`src/rtl/add_scheduler_pkg.sv`:
```
// Shared definitions for the add_scheduler block: the FSM state encoding
// and the default operand and slice widths.
package add_scheduler_pkg;

  typedef enum logic [1:0] {
    IDLE = 2'd0,
    ADD  = 2'd1,
    RESP = 2'd2
  } state_t;

  localparam int DEFAULT_WIDTH = 32;
  localparam int DEFAULT_SLICE = 8;

endpackage

```
`src/rtl/slice_adder.sv`:
```
// Single SLICE-bit combinational adder with carry in and carry out.
// It is the only adder in the scheduler and is reused on every slice.
module slice_adder #(
  parameter int SLICE = 8
) (
  input  logic [SLICE-1:0] a,
  input  logic [SLICE-1:0] b,
  input  logic             cin,
  output logic [SLICE-1:0] sum,
  output logic             cout
);

  assign {cout, sum} = {1'b0, a} + {1'b0, b} + {{SLICE{1'b0}}, cin};

endmodule

```
`src/rtl/add_scheduler.sv`:
```
// Round-robin arbiter that shares one SLICE-bit adder among NREQ requesters,
// computing each WIDTH-bit sum serially over WIDTH/SLICE cycles.
module add_scheduler
  import add_scheduler_pkg::*;
#(
  parameter int NREQ  = 4,
  parameter int WIDTH = DEFAULT_WIDTH,
  parameter int SLICE = DEFAULT_SLICE
) (
  input  logic                     clk,
  input  logic                     rst,
  input  logic [NREQ-1:0]          req_valid,
  output logic [NREQ-1:0]          req_ready,
  input  logic [NREQ*WIDTH-1:0]    req_opa,
  input  logic [NREQ*WIDTH-1:0]    req_opb,
  output logic                     rsp_valid,
  input  logic                     rsp_ready,
  output logic [$clog2(NREQ)-1:0]  rsp_id,
  output logic [WIDTH-1:0]         rsp_sum,
  output logic                     rsp_carry,
  output logic                     busy
);

  localparam int NSLICE = WIDTH / SLICE;
  localparam int KW     = (NSLICE > 1) ? $clog2(NSLICE) : 1;
  localparam int IDW    = $clog2(NREQ);
  localparam logic [KW-1:0]  K_LAST  = KW'(NSLICE - 1);
  localparam logic [IDW-1:0] ID_LAST = IDW'(NREQ - 1);

  state_t           state, state_nxt;
  logic [IDW-1:0]   ptr, id, grant_id;
  logic             grant_any;
  logic [KW-1:0]    k;
  logic             carry;
  logic [WIDTH-1:0] opa, opb, sum;
  logic [SLICE-1:0] slice_sum;
  logic             slice_cout;

  // First valid requester at or after start, searching cyclically.
  function automatic logic [IDW:0] rr_pick(input logic [NREQ-1:0] valid,
                                           input logic [IDW-1:0]  start);
    logic [IDW:0] pick;
    int idx;
    pick = '0;
    for (int j = NREQ - 1; j >= 0; j--) begin
      idx = (int'(start) + j) % NREQ;
      if (valid[idx]) pick = {1'b1, IDW'(idx)};
    end
    return pick;
  endfunction

  assign {grant_any, grant_id} = rr_pick(req_valid, ptr);

  slice_adder #(.SLICE(SLICE)) u_slice_adder (
    .a    (opa[k*SLICE +: SLICE]),
    .b    (opb[k*SLICE +: SLICE]),
    .cin  (carry),
    .sum  (slice_sum),
    .cout (slice_cout)
  );

  always_ff @(posedge clk) begin
    if (rst) state <= IDLE;
    else     state <= state_nxt;
  end

  always_comb begin
    state_nxt = state;
    req_ready = '0;
    case (state)
      IDLE: if (grant_any && !rst) begin
        req_ready[grant_id] = 1'b1;
        state_nxt           = ADD;
      end
      ADD:  if (k == K_LAST) state_nxt = RESP;
      RESP: if (rsp_ready)   state_nxt = IDLE;
      default: state_nxt = IDLE;
    endcase
  end

  // Operand latch, serial slice accumulation and pointer advance.
  always_ff @(posedge clk) begin
    if (rst) begin
      ptr   <= '0;
      k     <= '0;
      carry <= 1'b0;
      id    <= '0;
      sum   <= '0;
    end else begin
      case (state)
        IDLE: if (grant_any) begin
          opa   <= req_opa[grant_id*WIDTH +: WIDTH];
          opb   <= req_opb[grant_id*WIDTH +: WIDTH];
          id    <= grant_id;
          k     <= '0;
          carry <= 1'b0;
        end
        ADD: begin
          sum[k*SLICE +: SLICE] <= slice_sum;
          carry                 <= slice_cout;
          k                     <= (k == K_LAST) ? '0 : k + KW'(1);
        end
        RESP: if (rsp_ready) ptr <= (id == ID_LAST) ? '0 : id + IDW'(1);
        default: ;
      endcase
    end
  end

  // Outputs read as idle while reset is held, even before the reset edge lands.
  assign rsp_valid = (state == RESP) && !rst;
  assign busy      = (state != IDLE) && !rst;
  assign rsp_id    = rst ? '0 : id;
  assign rsp_sum   = rst ? '0 : sum;
  assign rsp_carry = rst ? 1'b0 : carry;

endmodule

```
`config.mk`:
```
export PLATFORM = ihp-sg13g2
export DESIGN_NAME = add_scheduler
export DESIGN_NICKNAME = d
export VERILOG_FILES = /design/src/rtl/add_scheduler_pkg.sv /design/src/rtl/slice_adder.sv /design/src/rtl/add_scheduler.sv
export SDC_FILE = /design/constraint.sdc
export NUM_CORES = 1
export LEC_CHECK = 0
export BUFFER_PORTS_ARGS = -buffer_cell sg13g2_buf_2
export CAP_MARGIN = 15
export CORE_UTILIZATION = 35
export DETAILED_ROUTE_END_ITERATION = 6
export MAX_ROUTING_LAYER = Metal4
export PLACE_DENSITY_LB_ADDON = 0.08
export SETUP_SLACK_MARGIN = 0.05
export SLEW_MARGIN = 10
export SYNTH_ARGS = -nofsm -noshare
export SYNTH_HDL_FRONTEND = slang
export SYNTH_SLANG_ARGS = --single-unit
```
`constraint.sdc`:
```
create_clock -name clk -period 2.46 [get_ports clk]
set_input_delay 0.492 -clock clk [delete_from_list [all_inputs] [get_ports clk]]
set_output_delay 0.492 -clock clk [all_outputs]
set_load 0.01 [all_outputs]
```
==> results of run 1 <==
-- worst reg2reg max path: stages (launching register included) --
cell and delay, ns:
dfrbpq_1 0.36, buf_1 0.30, mux4_1 0.21, or2_1 0.12
a21o_1 0.09, nor2b_1 0.17, a22oi_1 0.19, or3_1 0.18
a21oi_1 0.22, mux2_1 0.17
-- timing repair --
item | in CTS | in global routing
setup endpoints to repair | 0 | 4
hold buffers | 0 | 0
setup buffers | 0 | 1
endpoints found under the hold margin | 0 | 0
-- layer usage --
metal   routed length [um]  part of all wire
Metal5                   0                 0
Metal2               17500              0.56
Metal3               13500              0.43
Metal4                 272            0.0087
-- worst max path at each step --
stage,startpoint,endpoint,cells past startpoint
CTS,k[1],sum[15],9
detailed placement,k[1],sum[15],9
finish,k[0],sum[30],9
global route,k[1],sum[30],9
global placement,k[1],sum[15],9
floorplan,req_valid[0],req_ready[1],8
-- final cells by class --
type | count | area, um2
Clock buffer | 17 | 749
Clock inverter | 7 | 38.1
Fill cell | 1957 | 17200
Inverter | 9 | 49.0
Multi-Input combinational cell | 392 | 6490
Sequential cell | 105 | 5140
Tie cell | 105 | 762
Timing Repair Buffer | 361 | 3230
-- cell usage in the layout, fill, tap and decap left out, types with 23 or more instances in the layout --
cell	count
mux2_1	68
a21oi_1	41
nor2_1	23
nand2_1	63
buf_1	46
buf_2	311
dfrbpq_1	105
mux4_1	80
tiehi	105
nor2b_1	36
-- stage by stage --
stage | hold WS, ns | util
3_5_place_dp | 0.290 | 0.465
2_1_floorplan | 0.276 | -
3_3_place_gp | 0.283 | 0.465
4_1_cts | 0.298 | 0.488
5_1_grt | 0.317 | 0.489
6_report | 0.296 | 0.489
-- registers in the layout, summed over array words and instances (netlist names) --
register	flops
opb	32
opa	32
id	2
state	2
k	2
sum	32
ptr	2
carry	1
-- kinds of logic (layout without fill, tap and decap cells) --
group / after synthesis / after routing
other: 1 / 105
buffers and inverters: 55 / 394
DFF: 105 / 105
muxes: 148 / 148
AOI/OAI and AO/OA: 66 / 66
and+or+nand+nor: 164 / 164
xor gates and xnor gates: 14 / 14
-- power groups by stage --
stage	Clock [mW]	Sequential, mW	Combinational (mW)
after global routing	1.56	2.83	1.35
after CTS	1.50	2.81	1.23
after global placement	0	2.83	1.19
final	1.47	2.80	1.22
after floorplan	0	2.77	0.837
after detailed placement	0	2.83	1.23
==> results.tsv, run 1 <==
stage	metric	value	unit
outcome	outcome	finished with violations	
outcome	violations	fanout limit	
worst_setup_path	worst-path-buf-inv	1	
global_route	antenna_found_initial	0	
drt	drtPass1Iterations	4	
floorplan	die_x	221	um
place	place_ws	0.244	ns
power_and_ir_drop	peakVddDrop	0.00459	V
place	dp_hpwl	27.1	mm
power_and_ir_drop	p_seq_frac	0.511	
sta	rsz0062_at_grt	false	
clock_tree	path_clk_slew	0.03	ns
synth	synthTopCellsByCount	dfrbpq_1, mux4_1, mux2_1, nand2_1, a21oi_1	
worst_setup_path	reg2reg_from	k[0]	
worst_setup_path	max_stage_delay	0.36	ns
power_and_ir_drop	clkPwrFrac	0.267	
global_route	first_global_vias	6219	
drt	drtAntennaViolNets	0	
worst_setup_path	cp-end-kind	register	
synth	yosysSeqAreaShare	0.425	
min_path	hold_end	sum[9]	
worst_setup_path	r2r.worst_path.cells	9	
floorplan	rows	48	
clock_tree	cts_sinks	105	
layout	antennaDiodeCount	0	
worst_setup_path	timing.rr.end	sum[30]	
power_and_ir_drop	p_sw	1.18	mW
clock_tree	root_buffer	buf_8	
layout	drive_gt1_frac	0.334	
global_route	grt_pass1_wl	45.9	mm
synth	yosysTopAreaCellShare	0.425	
drt	wl_per_cell	31.4	um
clock_tree	cts_tree	built	
power_and_ir_drop	total_power	5.49	mW
layout	fin_area	16500	um2
power_and_ir_drop	internal_power	4.31	mW
sta	setup_slack	0.338	ns
floorplan	die_h	221	um
synth	yosysTopAreaCell	dfrbpq_1	
place	postPlaceCellArea	15700	um2
worst_setup_path	critPathMaxFanout	8	
floorplan	die_area	48900	um2
sta	maxSlewHeadroom	0.811	
synth	synth_compound_area_frac	0.0532	
global_route	grt.metal2_usage	0.213	
layout	syn2layout_area_growth	35.9	%
clock_tree	post_cts_resize_count	0	
global_route	grt_max_degree	17	
clock_tree	numCtsBuffers	17	
place	finalWeightedCongestion	0.804	
global_route	overflow	0	
global_route	globalRoute.busiestLayer	Metal2	
sta	final.setup.tns	0	ns
synth	synth_seq_cells	105	
worst_setup_path	crit_slowest_cell	dfrbpq_1	
synth	syn_area_per_cell	21.9	um2
global_route	track_usage	0.117	
worst_setup_path	path_class	register to register	
floorplan	core	33700	um2
drt	via_count	5522	
power_and_ir_drop	p_sw_frac	0.214	
drt	drc	0	
synth	synth_mux_area_frac	0.353	
global_route	metal3_usage	0.133	
power_and_ir_drop	powerDensity	333	nW/um2
min_path	hold_class	register to register	
synth	synthCells	553	
floorplan	n_tap_cell	0	
worst_setup_path	crit_family	compound AO/OA/AOI/OAI gates	
sta	skew	0.00319	ns
clock_tree	clockBufferDepth	2	
synth	syn-cell-area	12100	um2
global_route	metal4_usage	0	
synth	synth_comb_area_leader	multiplexers	
worst_setup_path	arrival	2.30	ns
synth	synth-xor-area-share	0.0168	
synth	synthMostInstantiatedCell	dfrbpq_1	
synth	synthTopCellsByArea	dfrbpq_1, mux4_1, mux2_1, nand2_1, a21oi_1	
floorplan	initial_core_util	0.359	
sta	fmax	471	MHz
floorplan	ios	304	
worst_setup_path	path_cells	buf_1, mux4_1, or2_1, a21o_1, nor2b_1, a22oi_1, or3_1, a21oi_1, mux2_1	
sta	drv_fanout	1	
clock_tree	clk_latency	0.30	ns
layout	stdcell_count	996	
min_path	hold_path_depth	2	
sta	slew_violations	0	
synth	synthFlopType	dfrbpq_1	
drt	drt_iter0_drc	204	
synth	yosys.area_share.simple	0.112	
place	io_buffer_count	303	
layout	fin_nets	1254	
power_and_ir_drop	p_comb_frac	0.222	
synth	synth_cell_types	28	
flow_run	maxCapViolCount	0	
worst_setup_path	cp_data_required_time	2.64	ns
drt	via_per_inst	5.54	
place	dp_cells	971	
sta	fin_crit_sh	0.863	
sta	tightestPinTransition	0.475	ns
worst_setup_path	r2r_slack	0.34	ns
sta	setup_viol	0	
sta	fin_crit	2.12	ns
power_and_ir_drop	static-leakage-power	1180	nW
min_path	min-delay-start	sum[9]	
synth	ys.warnings.count	1	
worst_setup_path	start_kind	register	
drt	wl	31.2	mm
sta	finalHoldViolCount	0	
clock_tree	cts_max_level	4	
(Power assumes the default switching activity.)
==> run 2: changes to the inputs <==
- CTS_BUF_LIST: default -> sg13g2_buf_4
==> run 2 against run 1 <==
- clock power fell by 58%
- non-clock buffer count did not move
- maximum frequency fell by 0.95%
- sequential share of layout area rose by 0.98 points
- the run still ends with fanout limit unresolved
- highest routed layer unchanged
- utilization fell by 1.5 points
- largest power group unchanged
- global-route usage barely moved
- routed wire length barely moved
==> results.tsv, run 2 (same netlist as run 1, synthesis figures left out) <==
stage	metric	value	unit	change
outcome	outcome	finished with violations		unchanged
outcome	violations	fanout limit		unchanged
sta	final.setup.tns	0	ns	unchanged
clock_tree	cts_tree	built		unchanged
worst_setup_path	r2r.worst_path.cells	9		unchanged
place	io_buffer_count	303		unchanged
global_route	grt_max_degree	17		unchanged
layout	seq_area	5140	um2	unchanged
worst_setup_path	start_kind	register		unchanged
global_route	grt.metal2_usage	0.210		was 0.213
power_and_ir_drop	total_power	4.63	mW	was 5.49 mW
global_route	first_global_vias	6228		was 6219
worst_setup_path	cp-startpoint	k[1]		was k[0]
clock_tree	clk_latency	0.31	ns	was 0.30 ns
clock_tree	numCtsBuffers	17		unchanged
worst_setup_path	cp_data_required_time	2.64	ns	about the same
global_route	metal4_usage	0		unchanged
sta	skew	0.00643	ns	was 0.00319 ns
sta	setup_viol	0		unchanged
floorplan	die_area	48900	um2	unchanged
layout	antennaDiodeCount	0		unchanged
floorplan	ios	304		unchanged
layout	top_regs	opa: 32 flops, opb: 32 flops, sum: 32 flops		unchanged
drt	via_per_inst	5.52		was 5.54
drt	drc	0		unchanged
place	dp_hpwl	27.1	mm	unchanged
drt	via_count	5493		was 5522
layout	n_fill_cell	1997		was 1957
clock_tree	clockBufferDepth	2		unchanged
power_and_ir_drop	static-leakage-power	1200	nW	was 1180 nW
min_path	hold_class	register to register		unchanged
flow_run	maxCapViolCount	0		unchanged
layout	final_cell_mix	buf_2, dfrbpq_1, tiehi		unchanged
worst_setup_path	reg2reg_from	k[1]		was k[0]
global_route	antenna_found_initial	0		unchanged
layout	stdcell_count	996		unchanged
place	finalWeightedCongestion	0.804		unchanged
sta	finalHoldViolCount	0		unchanged
clock_tree	root_buffer	buf_4		was buf_8
floorplan	core	33700	um2	unchanged
floorplan	rows	48		unchanged
place	dp_cells	971		unchanged
sta	fin_crit	2.14	ns	was 2.12 ns
sta	rsz0062_at_grt	false		unchanged
sta	whs	0.302	ns	was 0.296 ns
drt	wl_per_cell	31.4	um	about the same
clock_tree	cts_max_level	4		unchanged
floorplan	n_tap_cell	0		unchanged
layout	fin_nets	1254		unchanged
layout	drive_gt1_frac	0.334		unchanged
drt	drtPass1Iterations	4		unchanged
min_path	min-delay-start	sum[9]		unchanged
sta	slew_violations	0		unchanged
place	postPlaceCellArea	15700	um2	unchanged
sta	maxSlewHeadroom	0.807		was 0.811
layout	syn2layout_area_growth	31.8	%	was 35.9%
sta	tightestPinTransition	0.483	ns	was 0.475 ns
layout	final_common_cell	buf_2		unchanged
worst_setup_path	cp-end-kind	register		unchanged
layout	fin_area	16000	um2	was 16500 um2
power_and_ir_drop	peakVddDrop	0.00217	V	was 0.00459 V
worst_setup_path	path_class	register to register		unchanged
global_route	overflow	0		unchanged
layout	multiInputGateArea	6490	um2	unchanged
sta	drv_fanout	1		unchanged
worst_setup_path	critPathMaxFanout	8		unchanged
clock_tree	cts_sinks	105		unchanged
global_route	track_usage	0.117		about the same
global_route	metal3_usage	0.135		was 0.133
drt	drt_iter0_drc	201		was 204
min_path	hold_path_depth	2		unchanged
sta	fin_crit_sh	0.871		was 0.863
clock_tree	cts_hold_buf	0		unchanged
floorplan	initial_core_util	0.359		unchanged
drt	drtAntennaViolNets	0		unchanged
global_route	grt_pass1_wl	45.8	mm	was 45.9 mm
floorplan	die_x	221	um	unchanged
drt	wl	31.3	mm	was 31.2 mm
clock_tree	path_clk_slew	0.05	ns	was 0.03 ns
floorplan	die_h	221	um	unchanged
power_and_ir_drop	powerDensity	290	nW/um2	was 333 nW/um2
sta	fmax	467	MHz	was 471 MHz
global_route	globalRoute.busiestLayer	Metal2		unchanged
worst_setup_path	arrival	2.33	ns	was 2.30 ns
[run 2: report_power, final]
group	switching, mW	internal [mW]
clock network	0.360	0.261
logic	0.581	0.639
registers	0.113	2.68
total	1.05	3.58
[run 2: cell type report]
type	count	share of cell area
Sequential cell	105	0.322
Tie cell	105	0.0477
Timing Repair Buffer	361	0.202
Clock buffer	17	0.0155
Multi-Input combinational cell	392	0.407
Clock inverter	7	0.00239
Inverter	9	0.00307
[run 2: per-stage QoR]
step                setup WS (ns)  utilization
global route                0.125        0.474
finish                      0.318        0.474
global placement            0.406        0.465
floorplan                   0.367            -
CTS                         0.219        0.473
detailed placement          0.244        0.465
[run 2: timing repair]
action / in CTS / in global routing
gates resized for setup: 0 / 0
endpoints found under the setup margin: 0 / 4
setup buffers: 0 / 1
[run 2: critical path, cell delays in order (launching register included)]
cell and delay (ns):
dfrbpq_1 0.32, buf_2 0.27, mux4_1 0.35, a22oi_1 0.12
nand2b_1 0.09, a21o_1 0.16, a22oi_1 0.20, o21ai_1 0.11
a21oi_1 0.23, mux2_1 0.17
[run 2: per-layer routing]
metal | up-vias | part of all wire | wire length (um)
Metal4 | 0 | 0.0075 | 236
Metal3 | 64 | 0.43 | 13500
Metal1 | 2987 | - | -
Metal2 | 2442 | 0.56 | 17500
Metal5 | - | 0 | 0
[run 2: worst paths after layout]
path / end / slack (ns)
setup / recovery: sum[30] / 0.32
hold / removal: sum[9] / 0.30
setup reg to reg: sum[30] / 0.32
hold reg to reg: sum[9] / 0.30
==> run 3: changes to the inputs <==
- PLACE_DENSITY_LB_ADDON: 0.08 -> default
==> run 3 against run 2 <==
- the flow still finishes with violations (fanout limit)
- sequential power about the same
- global-route usage shrank 0.16 points
- design area shrank 0.17%
- clock skew grew 0.0052 ns
- die area stayed put
- worst hold slack is essentially flat
- utilization decreased by 0.081 points
==> results.tsv, run 3 (same netlist as run 1, synthesis figures left out) <==
stage	metric	value	unit	change
drt	drt_iter0_drc	199		was 201
drt	wl_per_cell	30.9	um	was 31.4 um
drt	drc	0		unchanged
layout	top_regs	opa: 32 flops, opb: 32 flops, sum: 32 flops		unchanged
flow_run	maxCapViolCount	0		unchanged
drt	drtAntennaViolNets	0		unchanged
layout	n_fill_cell	1950		was 1997
worst_setup_path	path_class	register to register		unchanged
layout	stdcell_count	994		was 996
sta	skew	0.0117	ns	was 0.00643 ns
place	finalWeightedCongestion	0.795		was 0.804
clock_tree	cts_hold_buf	0		unchanged
clock_tree	post_cts_resize_count	0		unchanged
layout	final_cell_mix	buf_2, dfrbpq_1, tiehi		unchanged
floorplan	ios	304		unchanged
global_route	grt_pass1_wl	45.3	mm	was 45.8 mm
power_and_ir_drop	peakVddDrop	0.00231	V	was 0.00217 V
min_path	hold_class	register to register		unchanged
floorplan	core	33700	um2	unchanged
global_route	track_usage	0.115		was 0.117
worst_setup_path	start_kind	register		unchanged
drt	via_per_inst	5.46		was 5.52
drt	via_count	5431		was 5493
sta	finalHoldViolCount	0		unchanged
clock_tree	clockBufferDepth	2		unchanged
floorplan	die_x	221	um	unchanged
worst_setup_path	arrival	2.16	ns	was 2.33 ns
worst_setup_path	cp_data_required_time	2.64	ns	about the same
worst_setup_path	r2r.worst_path.cells	9		unchanged
clock_tree	post-cts-setup-buffers	0		unchanged
layout	fin_nets	1252		was 1254
layout	drive_gt1_frac	0.336		was 0.334
sta	setup_viol	0		unchanged
drt	wl	30.7	mm	was 31.3 mm
worst_setup_path	path_cells	buf_8, buf_1, mux4_1, nand2_1, nand2b_1, a22oi_1, nor3_1, a221oi_1, o21ai_1		was buf_2, mux4_1, a22oi_1, nand2b_1, a21o_1, a22oi_1, o21ai_1, a21oi_1, mux2_1
global_route	first_global_vias	6222		was 6228
global_route	grt_max_degree	17		unchanged
worst_setup_path	endpoint	sum[15]		was sum[30]
sta	final.setup.tns	0	ns	unchanged
sta	maxSlewHeadroom	0.799		was 0.807
floorplan	die_area	48900	um2	unchanged
worst_setup_path	timing.rr.end	sum[15]		was sum[30]
layout	fin_area	15900	um2	was 16000 um2
place	dp_hpwl	26.4	mm	was 27.1 mm
clock_tree	path_clk_slew	0.05	ns	about the same
place	postPlaceCellArea	15700	um2	about the same
power_and_ir_drop	powerDensity	290	nW/um2	about the same
worst_setup_path	critPathMaxFanout	7		was 8
clock_tree	cts_sinks	105		unchanged
layout	antennaDiodeCount	0		unchanged
sta	slew_violations	0		unchanged
sta	fin_crit_sh	0.804		was 0.871
power_and_ir_drop	total_power	4.62	mW	was 4.63 mW
clock_tree	root_buffer	buf_4		unchanged
power_and_ir_drop	static-leakage-power	1210	nW	was 1200 nW
clock_tree	cts_max_level	4		unchanged
floorplan	die_h	221	um	unchanged
global_route	overflow	0		unchanged
clock_tree	cts_tree	built		unchanged
floorplan	rows	48		unchanged
outcome	violations	fanout limit		unchanged
sta	drv_fanout	1		unchanged
floorplan	initial_core_util	0.359		unchanged
place	io_buffer_count	303		unchanged
clock_tree	numCtsBuffers	17		unchanged
sta	whs	0.302	ns	about the same
global_route	antenna_found_initial	0		unchanged
worst_setup_path	cp-startpoint	k[1]		unchanged
outcome	outcome	finished with violations		unchanged
layout	syn2layout_area_growth	31.5	%	was 31.8%
worst_setup_path	cp-end-kind	register		unchanged
floorplan	n_tap_cell	0		unchanged
worst_setup_path	r2r_slack	0.48	ns	was 0.32 ns
sta	fin_crit	1.98	ns	was 2.14 ns
drt	drtPass1Iterations	4		unchanged
place	dp_cells	970		was 971
layout	final_common_cell	buf_2		unchanged
worst_setup_path	reg2reg_from	k[1]		unchanged
sta	fmax	505	MHz	was 467 MHz
worst_setup_path	max_stage_delay	0.34	ns	was 0.35 ns
worst_setup_path	crit_slowest_cell	dfrbpq_1		was mux4_1
sta	rsz0062_at_grt	false		unchanged
clock_tree	clk_latency	0.31	ns	about the same
sta	tightestPinTransition	0.504	ns	was 0.483 ns
run 3: cell types whose count changed in the layout (fill, tap and decap cells not counted):
cell   change
buf_8      -1
buf_1      -3
buf_2      +2
run 3: power by group:
group	internal (mW)	switching, mW
clock	0.262	0.378
sequential	2.68	0.124
combinational	0.633	0.544
run 3: worst max-delay path: cells and delay by family (launching register included):
kind            cells  cell delay, ns
compound gates      3            0.60
buf+inv             2            0.31
flops               1            0.34
mux                 1            0.30
simple gates        3            0.30
run 3: metrics by stage:
stage / utilization / setup slack (ns)
floorplan: - / 0.367
global placement: 0.464 / 0.472
global route: 0.473 / 0.241
finish: 0.473 / 0.481
detailed placement: 0.464 / 0.439
CTS: 0.473 / 0.437
run 3: worst min-delay path by stage:
stage                     startpoint      to  slack, ns  depth (start not counted)
after floorplan               sum[0]  sum[0]       0.28                          2
after global placement        sum[0]  sum[0]       0.29                          2
after detailed placement      sum[8]  sum[8]       0.29                          2
after CTS                     sum[8]  sum[8]       0.30                          2
after global routing          sum[8]  sum[8]       0.32                          2
final                         sum[8]  sum[8]       0.30                          2
run 3: routing by layer:
layer	share of wire	vias up	GRT usage	wire (um)
Metal1	-	2985	-	-
Metal2	0.50	2408	0.189	15500
Metal3	0.49	38	0.147	15000
Metal4	0.0081	0	0	250
Metal5	0	-	-	0
run 3: layout make-up:
class                           count  area [um2]  area share
Clock inverter                      7        38.1     0.00239
Tie cell                          105         762      0.0478
Timing Repair Buffer              359        3200       0.201
Inverter                            9        49.0     0.00307
Multi-Input combinational cell    392        6490       0.407
Sequential cell                   105        5140       0.323
Clock buffer                       17         247      0.0155
